### src/rtl/tdc_encode_sequencer_if.sv
// tdc_encode_sequencer_if: hit capture, shared-encoder and result handshake bundle.
interface tdc_encode_sequencer_if;
    logic        hit_valid;
    logic [62:0] toa_raw, tot_raw, cal_raw;
    logic [2:0]  toa_cnta, toa_cntb, tot_cnta, tot_cntb, cal_cnta, cal_cntb;
    logic [6:0]  toa_offset, tot_offset, cal_offset;
    logic        cal_en;
    logic [62:0] enc_a;
    logic [2:0]  enc_countera, enc_counterb;
    logic [6:0]  enc_offset;
    logic [2:0]  enc_coarse;
    logic [6:0]  enc_fine;
    logic        enc_err;
    logic        out_valid, out_ready;
    logic [9:0]  toa_code, tot_code, cal_code;
    logic [2:0]  err_flags;
    logic        busy;
    logic [7:0]  drop_cnt;
    logic        clr_drop;

    modport master (
        output hit_valid, toa_raw, tot_raw, cal_raw,
               toa_cnta, toa_cntb, tot_cnta, tot_cntb, cal_cnta, cal_cntb,
               toa_offset, tot_offset, cal_offset, cal_en,
               enc_coarse, enc_fine, enc_err, out_ready, clr_drop,
        input  enc_a, enc_countera, enc_counterb, enc_offset,
               out_valid, toa_code, tot_code, cal_code, err_flags, busy, drop_cnt
    );
    modport slave (
        input  hit_valid, toa_raw, tot_raw, cal_raw,
               toa_cnta, toa_cntb, tot_cnta, tot_cntb, cal_cnta, cal_cntb,
               toa_offset, tot_offset, cal_offset, cal_en,
               enc_coarse, enc_fine, enc_err, out_ready, clr_drop,
        output enc_a, enc_countera, enc_counterb, enc_offset,
               out_valid, toa_code, tot_code, cal_code, err_flags, busy, drop_cnt
    );
endinterface

### src/rtl/tdc_encode_sequencer.sv
// tdc_encode_sequencer: sequences one hit's TOA/TOT/Cal samples through a shared TDC encoder.
module tdc_encode_sequencer #(
    parameter int ENC_LATENCY = 1
) (
    input  logic                  clk,
    input  logic                  rstn,
    tdc_encode_sequencer_if.slave bus
);
    typedef enum logic [2:0] {IDLE, ENC_TOA, ENC_TOT, ENC_CAL, DONE} state_t;

    state_t      r_state, w_next;
    logic [1:0]  r_cnt;
    logic [62:0] r_toa_raw, r_tot_raw, r_cal_raw;
    logic [2:0]  r_toa_cnta, r_toa_cntb, r_tot_cnta, r_tot_cntb, r_cal_cnta, r_cal_cntb;
    logic [6:0]  r_toa_off, r_tot_off, r_cal_off;
    logic        r_cal_en;
    logic [9:0]  r_toa_code, r_tot_code, r_cal_code;
    logic [2:0]  r_err;
    logic [7:0]  r_drop;
    logic        w_last, w_cap, w_drop;
    logic [9:0]  w_res;

    assign w_last = r_cnt == 2'(ENC_LATENCY - 1);
    assign w_cap  = r_state == IDLE && bus.hit_valid;
    assign w_drop = r_state != IDLE && bus.hit_valid;
    assign w_res  = {bus.enc_coarse, bus.enc_fine};

    always_ff @(posedge clk or negedge rstn) begin
        if (!rstn) begin
            r_state <= IDLE;
            r_cnt   <= '0;
        end else begin
            r_state <= w_next;
            r_cnt   <= (w_last || r_state == IDLE || r_state == DONE) ? '0 : r_cnt + 2'd1;
        end
    end

    always_comb begin
        w_next           = r_state;
        bus.enc_a        = '0;
        bus.enc_countera = '0;
        bus.enc_counterb = '0;
        bus.enc_offset   = '0;
        case (r_state)
            IDLE: w_next = bus.hit_valid ? ENC_TOA : IDLE;
            ENC_TOA: begin
                w_next           = w_last ? ENC_TOT : ENC_TOA;
                bus.enc_a        = r_toa_raw;
                bus.enc_countera = r_toa_cnta;
                bus.enc_counterb = r_toa_cntb;
                bus.enc_offset   = r_toa_off;
            end
            ENC_TOT: begin
                w_next           = !w_last ? ENC_TOT : r_cal_en ? ENC_CAL : DONE;
                bus.enc_a        = r_tot_raw;
                bus.enc_countera = r_tot_cnta;
                bus.enc_counterb = r_tot_cntb;
                bus.enc_offset   = r_tot_off;
            end
            ENC_CAL: begin
                w_next           = w_last ? DONE : ENC_CAL;
                bus.enc_a        = r_cal_raw;
                bus.enc_countera = r_cal_cnta;
                bus.enc_counterb = r_cal_cntb;
                bus.enc_offset   = r_cal_off;
            end
            DONE: w_next = bus.out_ready ? IDLE : DONE;
            default: w_next = IDLE;
        endcase
    end

    always_ff @(posedge clk or negedge rstn) begin
        if (!rstn) begin
            r_toa_raw  <= '0;
            r_tot_raw  <= '0;
            r_cal_raw  <= '0;
            r_toa_cnta <= '0;
            r_toa_cntb <= '0;
            r_tot_cnta <= '0;
            r_tot_cntb <= '0;
            r_cal_cnta <= '0;
            r_cal_cntb <= '0;
            r_toa_off  <= '0;
            r_tot_off  <= '0;
            r_cal_off  <= '0;
            r_cal_en   <= 1'b0;
            r_toa_code <= '0;
            r_tot_code <= '0;
            r_cal_code <= '0;
            r_err      <= '0;
            r_drop     <= '0;
        end else begin
            if (w_cap) begin
                r_toa_raw  <= bus.toa_raw;
                r_tot_raw  <= bus.tot_raw;
                r_cal_raw  <= bus.cal_raw;
                r_toa_cnta <= bus.toa_cnta;
                r_toa_cntb <= bus.toa_cntb;
                r_tot_cnta <= bus.tot_cnta;
                r_tot_cntb <= bus.tot_cntb;
                r_cal_cnta <= bus.cal_cnta;
                r_cal_cntb <= bus.cal_cntb;
                r_toa_off  <= bus.toa_offset;
                r_tot_off  <= bus.tot_offset;
                r_cal_off  <= bus.cal_offset;
                r_cal_en   <= bus.cal_en;
                // a skipped Cal slot reports zero rather than the previous event's value
                if (!bus.cal_en) begin
                    r_cal_code <= '0;
                    r_err[2]   <= 1'b0;
                end
            end
            if (w_last && r_state == ENC_TOA) begin
                r_toa_code <= w_res;
                r_err[0]   <= bus.enc_err;
            end
            if (w_last && r_state == ENC_TOT) begin
                r_tot_code <= w_res;
                r_err[1]   <= bus.enc_err;
            end
            if (w_last && r_state == ENC_CAL) begin
                r_cal_code <= w_res;
                r_err[2]   <= bus.enc_err;
            end
            r_drop <= bus.clr_drop ? '0 : (w_drop && r_drop != 8'hFF) ? r_drop + 8'd1 : r_drop;
        end
    end

    assign bus.busy      = r_state != IDLE;
    assign bus.out_valid = r_state == DONE;
    assign bus.toa_code  = r_toa_code;
    assign bus.tot_code  = r_tot_code;
    assign bus.cal_code  = r_cal_code;
    assign bus.err_flags = r_err;
    assign bus.drop_cnt  = r_drop;
endmodule

### src/flat_wrapper.sv
// flat-port wrapper written by rule: the top's interface ports become plain ports
module tdc_encode_sequencer_flat 
#(
    parameter int ENC_LATENCY = 1
)
  (clk, rstn, bus_hit_valid, bus_toa_raw, bus_tot_raw, bus_cal_raw, bus_toa_cnta, bus_toa_cntb, bus_tot_cnta, bus_tot_cntb, bus_cal_cnta, bus_cal_cntb, bus_toa_offset, bus_tot_offset, bus_cal_offset, bus_cal_en, bus_enc_coarse, bus_enc_fine, bus_enc_err, bus_out_ready, bus_clr_drop, bus_enc_a, bus_enc_countera, bus_enc_counterb, bus_enc_offset, bus_out_valid, bus_toa_code, bus_tot_code, bus_cal_code, bus_err_flags, bus_busy, bus_drop_cnt);
  tdc_encode_sequencer_if bus_i ();
  input  logic clk;
  input  logic rstn;
  input wire logic [$bits(bus_i.hit_valid)-1:0] bus_hit_valid;
  input wire logic [$bits(bus_i.toa_raw)-1:0] bus_toa_raw;
  input wire logic [$bits(bus_i.tot_raw)-1:0] bus_tot_raw;
  input wire logic [$bits(bus_i.cal_raw)-1:0] bus_cal_raw;
  input wire logic [$bits(bus_i.toa_cnta)-1:0] bus_toa_cnta;
  input wire logic [$bits(bus_i.toa_cntb)-1:0] bus_toa_cntb;
  input wire logic [$bits(bus_i.tot_cnta)-1:0] bus_tot_cnta;
  input wire logic [$bits(bus_i.tot_cntb)-1:0] bus_tot_cntb;
  input wire logic [$bits(bus_i.cal_cnta)-1:0] bus_cal_cnta;
  input wire logic [$bits(bus_i.cal_cntb)-1:0] bus_cal_cntb;
  input wire logic [$bits(bus_i.toa_offset)-1:0] bus_toa_offset;
  input wire logic [$bits(bus_i.tot_offset)-1:0] bus_tot_offset;
  input wire logic [$bits(bus_i.cal_offset)-1:0] bus_cal_offset;
  input wire logic [$bits(bus_i.cal_en)-1:0] bus_cal_en;
  input wire logic [$bits(bus_i.enc_coarse)-1:0] bus_enc_coarse;
  input wire logic [$bits(bus_i.enc_fine)-1:0] bus_enc_fine;
  input wire logic [$bits(bus_i.enc_err)-1:0] bus_enc_err;
  input wire logic [$bits(bus_i.out_ready)-1:0] bus_out_ready;
  input wire logic [$bits(bus_i.clr_drop)-1:0] bus_clr_drop;
  output wire logic [$bits(bus_i.enc_a)-1:0] bus_enc_a;
  output wire logic [$bits(bus_i.enc_countera)-1:0] bus_enc_countera;
  output wire logic [$bits(bus_i.enc_counterb)-1:0] bus_enc_counterb;
  output wire logic [$bits(bus_i.enc_offset)-1:0] bus_enc_offset;
  output wire logic [$bits(bus_i.out_valid)-1:0] bus_out_valid;
  output wire logic [$bits(bus_i.toa_code)-1:0] bus_toa_code;
  output wire logic [$bits(bus_i.tot_code)-1:0] bus_tot_code;
  output wire logic [$bits(bus_i.cal_code)-1:0] bus_cal_code;
  output wire logic [$bits(bus_i.err_flags)-1:0] bus_err_flags;
  output wire logic [$bits(bus_i.busy)-1:0] bus_busy;
  output wire logic [$bits(bus_i.drop_cnt)-1:0] bus_drop_cnt;
  assign bus_i.hit_valid = bus_hit_valid;
  assign bus_i.toa_raw = bus_toa_raw;
  assign bus_i.tot_raw = bus_tot_raw;
  assign bus_i.cal_raw = bus_cal_raw;
  assign bus_i.toa_cnta = bus_toa_cnta;
  assign bus_i.toa_cntb = bus_toa_cntb;
  assign bus_i.tot_cnta = bus_tot_cnta;
  assign bus_i.tot_cntb = bus_tot_cntb;
  assign bus_i.cal_cnta = bus_cal_cnta;
  assign bus_i.cal_cntb = bus_cal_cntb;
  assign bus_i.toa_offset = bus_toa_offset;
  assign bus_i.tot_offset = bus_tot_offset;
  assign bus_i.cal_offset = bus_cal_offset;
  assign bus_i.cal_en = bus_cal_en;
  assign bus_i.enc_coarse = bus_enc_coarse;
  assign bus_i.enc_fine = bus_enc_fine;
  assign bus_i.enc_err = bus_enc_err;
  assign bus_i.out_ready = bus_out_ready;
  assign bus_i.clr_drop = bus_clr_drop;
  assign bus_enc_a = bus_i.enc_a;
  assign bus_enc_countera = bus_i.enc_countera;
  assign bus_enc_counterb = bus_i.enc_counterb;
  assign bus_enc_offset = bus_i.enc_offset;
  assign bus_out_valid = bus_i.out_valid;
  assign bus_toa_code = bus_i.toa_code;
  assign bus_tot_code = bus_i.tot_code;
  assign bus_cal_code = bus_i.cal_code;
  assign bus_err_flags = bus_i.err_flags;
  assign bus_busy = bus_i.busy;
  assign bus_drop_cnt = bus_i.drop_cnt;
  tdc_encode_sequencer #(.ENC_LATENCY(ENC_LATENCY)) u_core (.clk(clk), .rstn(rstn), .bus(bus_i));
endmodule
### config.mk
export PLATFORM = ihp-sg13g2
export DESIGN_NAME = tdc_encode_sequencer_flat
export DESIGN_NICKNAME = d
export VERILOG_FILES = /design/src/rtl/tdc_encode_sequencer_if.sv /design/src/rtl/tdc_encode_sequencer.sv /design/src/flat_wrapper.sv
export SDC_FILE = /design/constraint.sdc
export NUM_CORES = 1
export LEC_CHECK = 0
export BUFFER_PORTS_ARGS = -buffer_cell sg13g2_buf_2
export CAP_MARGIN = 40
export CORE_UTILIZATION = 54
export DETAILED_ROUTE_END_ITERATION = 12
export PLACE_DENSITY = 0.86
export SKIP_LAST_GASP = 1
export SYNTH_ARGS = -nofsm -noshare
export SYNTH_HDL_FRONTEND = slang
export SYNTH_SLANG_ARGS = --single-unit
### constraint.sdc
create_clock -name clk -period 1.3 [get_ports clk]
set_input_delay 0.065 -clock clk [delete_from_list [all_inputs] [get_ports clk]]
set_output_delay 0.065 -clock clk [all_outputs]
set_load 0.03 [all_outputs]
==> flow_summary.ini, run 1 <==
[clock_network]
cts_tree = done
cts_buffers = 44
clkSinkCount = 275
cts-root-buf = buf_8
max-clock-path-buffers = 3
clk_pin_slew_ns = 0.03
htreeDepth = 3
clk_latency_ns = 0.30

[global_route]
grt_overflow = 0
antenna_found_initial = 0
grt_use_total_pct = 14.9
grt_pass1_wl_um = 98600
grt_max_degree = 9
grt_pass1_vias = 11800

[sta]
fmaxAchievable_mhz = 709
tightest_slew_ns = 0.267
drv_fanout = 0
slew_headroom_pct = 89.3
period_share_pct = 109
fin_skew_ns = 0.00727
setup_ws_ns = -0.111
slew_viol_final = 0
setup_viol = 50
rsz0062_at_grt = true
final_hold_viol_count = 0
fin_crit_ns = 1.41

[synthesis]
yosys.area.top_type = dfrbpq_1
yosys-top-cells-area = dfrbpq_1 (58%), mux2_1 (26%), buf_16 (4.5%)
yosysTopAreaCellShare_pct = 57.8
synthTopCellsByCount = mux2_1 (329), dfrbpq_1 (275), nor2_1 (86)
seq_area_frac_synth_pct = 57.8
yosysWarnings = 1
synthFlopType = dfrbpq_1
syn_inst = 927
synth_most_common_cell = mux2_1
synthDistinctLibCells = 30
syn_avg_cell_area_sq_um = 25.1
syn_area_sq_um = 23300
synth_fp_nets = 1172
synth_seq_cells = 275

[power_and_ir_drop]
clkPwrFrac_pct = 18.6
p_int_mw = 29.9
vdd_drop_max_v = 0.0194
power_mw = 41.6
power.leakage_nw = 969
p_sw_share_pct = 28.0
combPwrFrac_pct = 35.7
power_density_nw_per_um2 = 1230
p_seq_share_pct = 45.7
p_sw_mw = 11.6

[routing]
vias = 11700
wl_metal4_um = 7640
drt.antenna.violating_nets = 0
vias_per_cell = 6.85
wire_per_inst_um = 42.4
drc = 0
drtPass1Iterations = 5
routed-wl-metal3_um = 28300
wl_metal2_um = 36100
wirelength_um = 72100
drtIter0Drc = 1067

[floorplan]
top_level_ports = 364
initial_utilization_pct = 55.1
well_tap_count = 0
die_h_um = 243
rows = 54
core_sq_um = 42300
die-width_um = 243
die-area_sq_um = 58900

[worst_setup_path]
worstSetupEndpointType = primary output
cp.arrival_ns = 1.35
critPathLaunchType = flip-flop
worstPathMaxFanout = 8
cp.required_ns = 1.24
worstSetupPathType = reg -> out

[place]
place_congestion = 0.575
io_buffers = 363
dp_slack_ns = 0.0657
dp_hpwl_um = 40300

[finish]
area_delta_synth_final_pct = 45.4
drive_gt1_share_pct = 31.6
fill_cells = 1196
nets = 1942
antenna_cells = 0

[outcome]
status = finished, violations left
violations = setup timing

[job]
drv_cap = 0

[worst_hold_path]
hold_path_class = in -> reg
-- metrics by stage --
stage	utilization (%)	hold slack (ns)	area [sq um]	setup TNS, ns	instances
6_report	80.1	0.119	33900	-1.62	1701
3_3_place_gp	62.8	0.186	26600	0	1389
5_1_grt	80.1	0.105	33900	-6.97	1701
2_1_floorplan	-	0.161	23300	0	927
4_1_cts	78.9	0.0905	33400	-1.51	1693
3_5_place_dp	62.8	0.194	26600	0	1390
-- state kept, by name, summed over array words and instances, names as in the netlist, 7 cells and up --
name and count:
u_core.r_cal_raw 63, u_core.bus.toa_code 10, u_core.r_toa_off 7, u_core.bus.drop_cnt 8
u_core.bus.tot_code 10, u_core.bus.cal_code 10, u_core.r_cal_off 7, u_core.r_tot_raw 63
u_core.r_toa_raw 63, u_core.r_tot_off 7
-- power by group through the flow --
stage	logic [mW]	clock network [mW]	registers [mW]
after floorplan	8.90	0	18.6
after global placement	11.5	0	18.5
after detailed placement	11.8	0	18.7
after CTS	13.3	7.57	18.6
after global routing	15.5	8.01	19.2
final	14.8	7.75	19.0
-- logic make-up (layout without fill, tap and decap cells) --
family                 Yosys count  count (layout)  share of synthesized area [%]
AO/OA/AOI/OAI                  101             101                           4.58
flip-flops                     275             275                           57.8
buffers and inverters           88             862                           7.25
XOR/XNOR                         2               2                          0.125
multiplexers                   329             329                           25.6
AND/OR/NAND/NOR                132             132                           4.60
-- area by class of cell --
class                      instances  area (sq um)  area share, %
inverter                          18           105          0.311
sequential                       275         13500           39.8
clock buffer                      50          2070           6.11
multi-input combinational        564          8230           24.3
timing repair buffer             794         10000           29.5
-- critical path, stage by stage (launching register included) --
cell and delay [ns]:
dfrbpq_2 0.22, buf_8 0.10, buf_16 0.09, buf_2 0.11, mux2_1 0.17, a22oi_1 0.13, nor2_1 0.08, buf_2 0.14
-- layout by cell type (no fill, tap or decap), drive strengths merged --
cell | Yosys | routed
nand2 | 15 | 15
nand3b | 1 | 1
nand4 | 1 | 1
and4 | 4 | 4
o21ai | 14 | 14
mux2 | 329 | 329
dfrbpq | 275 | 275
nor3 | 4 | 4
nor2 | 89 | 89
a22oi | 76 | 76
dlygate4sd3 | 0 | 242
or2 | 1 | 1
nand3 | 4 | 4
xnor2 | 2 | 2
nand2b | 1 | 1
nor4 | 2 | 2
buf | 70 | 602
nor2b | 7 | 7
and2 | 3 | 3
a221oi | 3 | 3
inv | 18 | 18
a21oi | 8 | 8
-- worst paths after layout --
check	start	to	slack, ns	cells after the start
worst max-delay path	u_core.r_state[1]	bus_enc_a[21]	-0.11	7
worst min-delay path	bus_hit_valid	u_core.bus.drop_cnt[5]	0.12	5
worst max register to register	u_core.r_state[1]	u_core.bus.toa_code[2]	-0.02	8
worst min register to register	u_core.bus.cal_code[3]	u_core.bus.cal_code[3]	0.31	2
max in group asynchronous	rstn	u_core.r_toa_raw[24]	0.59	5
min in group asynchronous	rstn	u_core.r_toa_raw[61]	0.21	2
-- metal layers --
layer | vias to the layer above | track usage (%) | part of all wire (%)
Metal5 | - | 0 | 0.054
Metal3 | 791 | 21.3 | 39
Metal1 | 5111 | - | -
Metal4 | 6 | 2.77 | 11
Metal2 | 5746 | 37.5 | 50
-- timing repair --
item                       4_1_cts  5_1_grt
gates resized for setup         90       76
cloned                           0        0
setup buffers                   12        8
pin swaps                       52       40
setup endpoints to repair       76       99
hold endpoints to repair       264        0
hold buffers                   242        0
Power figures use the tool's default switching activity.
==> run 2: changes to the inputs <==
--- a/config.mk
+++ b/config.mk
@@ -10,6 +10,8 @@
 export CORE_UTILIZATION = 54
 export DETAILED_ROUTE_END_ITERATION = 12
 export PLACE_DENSITY = 0.86
+export REMOVE_ABC_BUFFERS = 1
+export SKIP_CTS_REPAIR_TIMING = 1
 export SKIP_LAST_GASP = 1
 export SYNTH_ARGS = -nofsm -noshare
 export SYNTH_HDL_FRONTEND = slang
==> run 2 against run 1 <==
The run still ends with setup timing unresolved. Core utilization shrank 0.44 points. Combinational power is essentially flat. Non-clock buffer count grew 10. Highest routed layer unchanged. Largest power group unchanged.
==> flow_summary.ini, run 2 (synthesis gave the netlist of run 1 again) <==
[floorplan]
core_sq_um = 42300
die_h_um = 243
die-area_sq_um = 58900
top_level_ports = 364
well_tap_count = 0
initial_utilization_pct = 55.1
die-width_um = 243
rows = 54

[place]
dp_slack_ns = -0.00154
io_buffers = 363
place_congestion = 0.607
dp_cells = 1406
dpl-instance-area_sq_um = 26800
dp_hpwl_um = 41000

[finish]
reg.largest.list = u_core.r_cal_raw x63, u_core.r_toa_raw x63, u_core.r_tot_raw x63
area_delta_synth_final_pct = 44.6
mostFrequentLayoutCells = buf_2 (370), mux2_1 (329), dfrbpq_1 (273)
drive_gt1_share_pct = 30.4
final_area_sq_um = 33700
final_common_cell = buf_2
final_cells = 1711
antenna_cells = 0
nets = 1952
fin_util_pct = 79.6

[outcome]
violations = setup timing
status = finished, violations left

[global_route]
grt_overflow = 0
antenna_found_initial = 0
grt_max_degree = 9
grt_pass1_vias = 9860
grt_use_total_pct = 11.3
grt_pass1_wl_um = 76500

[clock_network]
cts_tree = done
clkSinkCount = 275
cts-root-buf = buf_8
htreeDepth = 3
clk_pin_slew_ns = 0.03
max-clock-path-buffers = 3
cts_buffers = 44
clk_latency_ns = 0.30

[sta]
slew_headroom_pct = 87.9
fin_worst_hold_slack_ns = 0.0467
drv_fanout = 0
final_hold_viol_count = 0
slew_viol_final = 0
setup_viol = 72
rsz0062_at_grt = true
fin_crit_ns = 1.43
fin_skew_ns = 0.00701
fmaxAchievable_mhz = 698
fin_tns_setup_ns = -4.16
tightest_slew_ns = 0.303
period_share_pct = 110
setup_ws_ns = -0.133

[worst_setup_path]
crit_slowest_cell = dfrbpq_2
worstSetupEndpointType = primary output
cp.required_ns = 1.24
critPathBufInv = 5
cp.arrival_ns = 1.37
cpMostUsedCell = buf_8
critPathLaunchType = flip-flop
worstPathMaxFanout = 8
critPathMaxStageDelay_ns = 0.25
worstSetupPathType = reg -> out
worst_path_dominant_cell_family = buffers and inverters
cp_cell_sequence = inv_4 -> nor2_2 -> buf_8 -> buf_16 -> buf_8 -> a22oi_1 -> nor2_1 -> buf_2

[routing]
vias_per_cell = 6.90
wire_per_inst_um = 42.5
drtIter0Drc = 1254
vias = 11800
drc = 0
routed-wl-metal3_um = 28500
drtPass1Iterations = 5
drt.antenna.violating_nets = 0
wirelength_um = 72800
wl_metal4_um = 6070
wl_metal2_um = 38200

[job]
drv_cap = 0

[power_and_ir_drop]
p_sw_mw = 11.7
power_mw = 41.4
p_sw_share_pct = 28.2
combPwrFrac_pct = 35.2
power.leakage_nw = 973
clkPwrFrac_pct = 18.8
power_density_nw_per_um2 = 1230
p_int_mw = 29.7
vdd_drop_max_v = 0.0181
p_seq_share_pct = 46.0

[worst_hold_path]
hold_path_class = in -> reg
## run 2: tightest hold or removal path, delay by kind of cell
family	cells	cell delay [ns]
buffers and inverters	2	0.10
AO/OA/AOI/OAI	2	0.13
## run 2: path summary, 6_finish.rpt
check / startpoint / endpoint / slack, ns / depth (start not counted)
worst max register to register: u_core.r_state[1] / u_core.r_tot_raw[5] / 0 / 7
worst min-delay path: bus_out_ready / u_core.r_state[2] / 0.05 / 4
worst max-delay path: u_core.r_state[1] / bus_enc_a[44] / -0.13 / 8
worst min register to register: u_core.r_cnt[0] / u_core.r_cnt[0] / 0.31 / 1
max in group asynchronous: rstn / u_core.r_tot_raw[0] / 0.63 / 3
min in group asynchronous: rstn / u_core.r_cal_raw[8] / 0.21 / 2
## run 2: layout make-up
type | instances | area (sq um)
clock buffers | 50 | 2070
fillers | 1209 | 8630
inverters | 18 | 105
multi-input cells | 564 | 8200
flip-flops and latches | 275 | 13500
repair buffers | 804 | 9850
## run 2: layer usage
metal / up-vias / global-route usage (%) / share of wire (%)
Metal5: - / 0 / 0.032
Metal1: 5122 / - / -
Metal4: 2 / 0.259 / 8.3
Metal2: 5901 / 27.1 / 52
Metal3: 782 / 18.7 / 39
## run 2: power by group through the flow
| stage | clock network, mW | logic, mW | registers, mW |
|---|---|---|---|
| finish | 7.78 | 14.6 | 19.0 |
| global placement | 0 | 11.8 | 18.5 |
| detailed placement | 0 | 12.0 | 18.7 |
| CTS | 7.59 | 12.2 | 18.6 |
| global route | 8.03 | 15.2 | 19.2 |
| floorplan | 0 | 6.73 | 16.8 |
==> run 3: changes to the inputs <==
--- a/config.mk
+++ b/config.mk
@@ -11,8 +11,8 @@
 export DETAILED_ROUTE_END_ITERATION = 12
 export PLACE_DENSITY = 0.86
 export REMOVE_ABC_BUFFERS = 1
-export SKIP_CTS_REPAIR_TIMING = 1
 export SKIP_LAST_GASP = 1
 export SYNTH_ARGS = -nofsm -noshare
 export SYNTH_HDL_FRONTEND = slang
 export SYNTH_SLANG_ARGS = --single-unit
+export TNS_END_PERCENT = 10
==> run 3 against run 2 <==
The flow still finishes with violations (setup timing). Global-route usage increased by 4.3 points. Non-clock buffer count up 5. Worst setup slack improved by 0.020 ns. Final area decreased by 0.32%. Combinational power barely moved. Sequential power hardly changed. First-iteration DRC count down 6.8%. Via count fell by 0.14%. Core utilization fell by 0.26 points. Count of clock-buffer cells in the layout unchanged. Worst hold slack gained 0.063 ns. Power fell by 0.47%. Largest cell class unchanged. Largest power group unchanged. Highest routed layer unchanged.
==> flow_summary.ini, run 3 (synthesis gave the netlist of run 1 again) <==
[clock_network]
cts_tree = done
clkSinkCount = 275
clk_latency_ns = 0.31
cts_buffers = 44
clk_pin_slew_ns = 0.03
max-clock-path-buffers = 3
htreeDepth = 3
cts-root-buf = buf_8

[worst_setup_path]
rrSetupSlack_ns = -0.08
worst_path_dominant_cell_family = buffers and inverters
cp_cell_sequence = buf_8 -> buf_16 -> buf_1 -> mux2_1 -> a22oi_1 -> nor2_1 -> buf_2
worstPathMaxFanout = 7
critPathLaunchType = flip-flop
cp.required_ns = 1.24
worstSetupEndpointType = primary output
crit_slowest_cell = dfrbpq_2
regToRegStartpoint = u_core.r_state[1]
r2r_cells = 7
cp.arrival_ns = 1.35
worstSetupPathType = reg -> out
critPathMaxStageDelay_ns = 0.24
cp-startpoint = u_core.r_state[1]
critPathBufInv = 4
timing.rr.end = u_core.r_cal_raw[23]

[power_and_ir_drop]
power_density_nw_per_um2 = 1230
vdd_drop_max_v = 0.0235
power.leakage_nw = 974
power_mw = 41.2

[routing]
vias_per_cell = 6.87
routed-wl-metal3_um = 28600
drc = 0
drtPass1Iterations = 4
wire_per_inst_um = 42.5
vias = 11800
wl_metal4_um = 6960
wl_metal2_um = 37200
drt.antenna.violating_nets = 0
drtIter0Drc = 1169
wirelength_um = 72900
routed.top_layer = Metal5

[sta]
setup_ws_ns = -0.113
slew_viol_final = 0
fin_skew_ns = 0.0112
fmaxAchievable_mhz = 708
rsz0062_at_grt = true
drv_fanout = 0
slew_headroom_pct = 87.8
fin_crit_ns = 1.41
tightest_slew_ns = 0.305
final_hold_viol_count = 0
period_share_pct = 109
setup_viol = 162

[worst_hold_path]
worstHoldStart = bus_hit_valid
hold_path_class = in -> reg
hold_end = u_core.bus.drop_cnt[5]
min_path_cells = 5

[floorplan]
initial_utilization_pct = 55.1
top_level_ports = 364
die-area_sq_um = 58900
rows = 54
core_sq_um = 42300
die_h_um = 243
die-width_um = 243
well_tap_count = 0

[finish]
area_delta_synth_final_pct = 44.2
final_common_cell = buf_2
reg.largest.list = u_core.r_cal_raw x63, u_core.r_toa_raw x63, u_core.r_tot_raw x63
mostFrequentLayoutCells = buf_2 (385), mux2_1 (329), dfrbpq_1 (273)
nets = 1957
drive_gt1_share_pct = 30.0
antenna_cells = 0
fill_cells = 1223
final_cells = 1716
final_area_sq_um = 33600

[place]
dp_cells = 1406
io_buffers = 363
dp_hpwl_um = 41000
dpl-instance-area_sq_um = 26800
place_congestion = 0.607

[global_route]
grt_max_degree = 9
grt_pass1_vias = 11700
grt_use_total_pct = 15.6
antenna_found_initial = 0
grt_pass1_wl_um = 103000
grt_overflow = 0

[outcome]
violations = setup timing
status = finished, violations left

[job]
drv_cap = 0
## run 3: cell type report
type / instances / area [sq um] / area share [%]
clock buffer: 50 / 2070 / 6.17
inverter: 18 / 105 / 0.313
multi-input combinational: 564 / 8180 / 24.4
sequential: 275 / 13500 / 40.1
timing repair buffer: 809 / 9750 / 29.0
## run 3: metrics by stage
step	setup slack [ns]	utilization [%]	TNS [ns]	hold slack, ns
CTS	-0.0733	78.3	-2.65	0.0651
detailed placement	-0.00154	63.4	-0.00154	0.248
global placement	0.0967	63.4	0	0.244
finish	-0.113	79.4	-5.35	0.110
floorplan	-5.54	-	-1493.42	0.118
global route	-0.191	79.4	-18.30	0.0987
## run 3: repair_timing
item	in CTS	in global routing
pin swaps	10	24
setup buffers	8	10
endpoints found under the setup margin	77	218
hold endpoints to repair	264	0
gates resized for setup	35	47
hold buffers	242	0
## run 3: how the worst max path moves through the flow
stage                                       to  slack [ns]  cells after the start
after floorplan           u_core.r_cal_cnta[0]       -5.54                      3
after global placement    u_core.r_cal_raw[27]         0.1                      6
after detailed placement   u_core.r_cal_raw[6]      -0.002                      6
after CTS                        bus_enc_a[27]       -0.07                      7
after global routing             bus_enc_a[59]       -0.19                      7
final                      bus_enc_countera[2]       -0.11                      7
## run 3: worst min-delay path, delay by kind of cell
family	cells	cell delay, ns
AOI/OAI and AO/OA	1	0.08
and+or+nand+nor	2	0.09
buffers and inverters	2	0.14
## run 3: routing by layer
metal,up-vias,GRT usage [%]
Metal1,5128,-
Metal2,5862,41.6
Metal3,788,21.4
Metal4,12,1.90
Metal5,-,0
## run 3: power by group
| part | internal, mW | switching, mW |
|---|---|---|
| registers | 17.1 | 1.86 |
| clock network | 5.07 | 2.67 |
| logic | 7.37 | 7.07 |
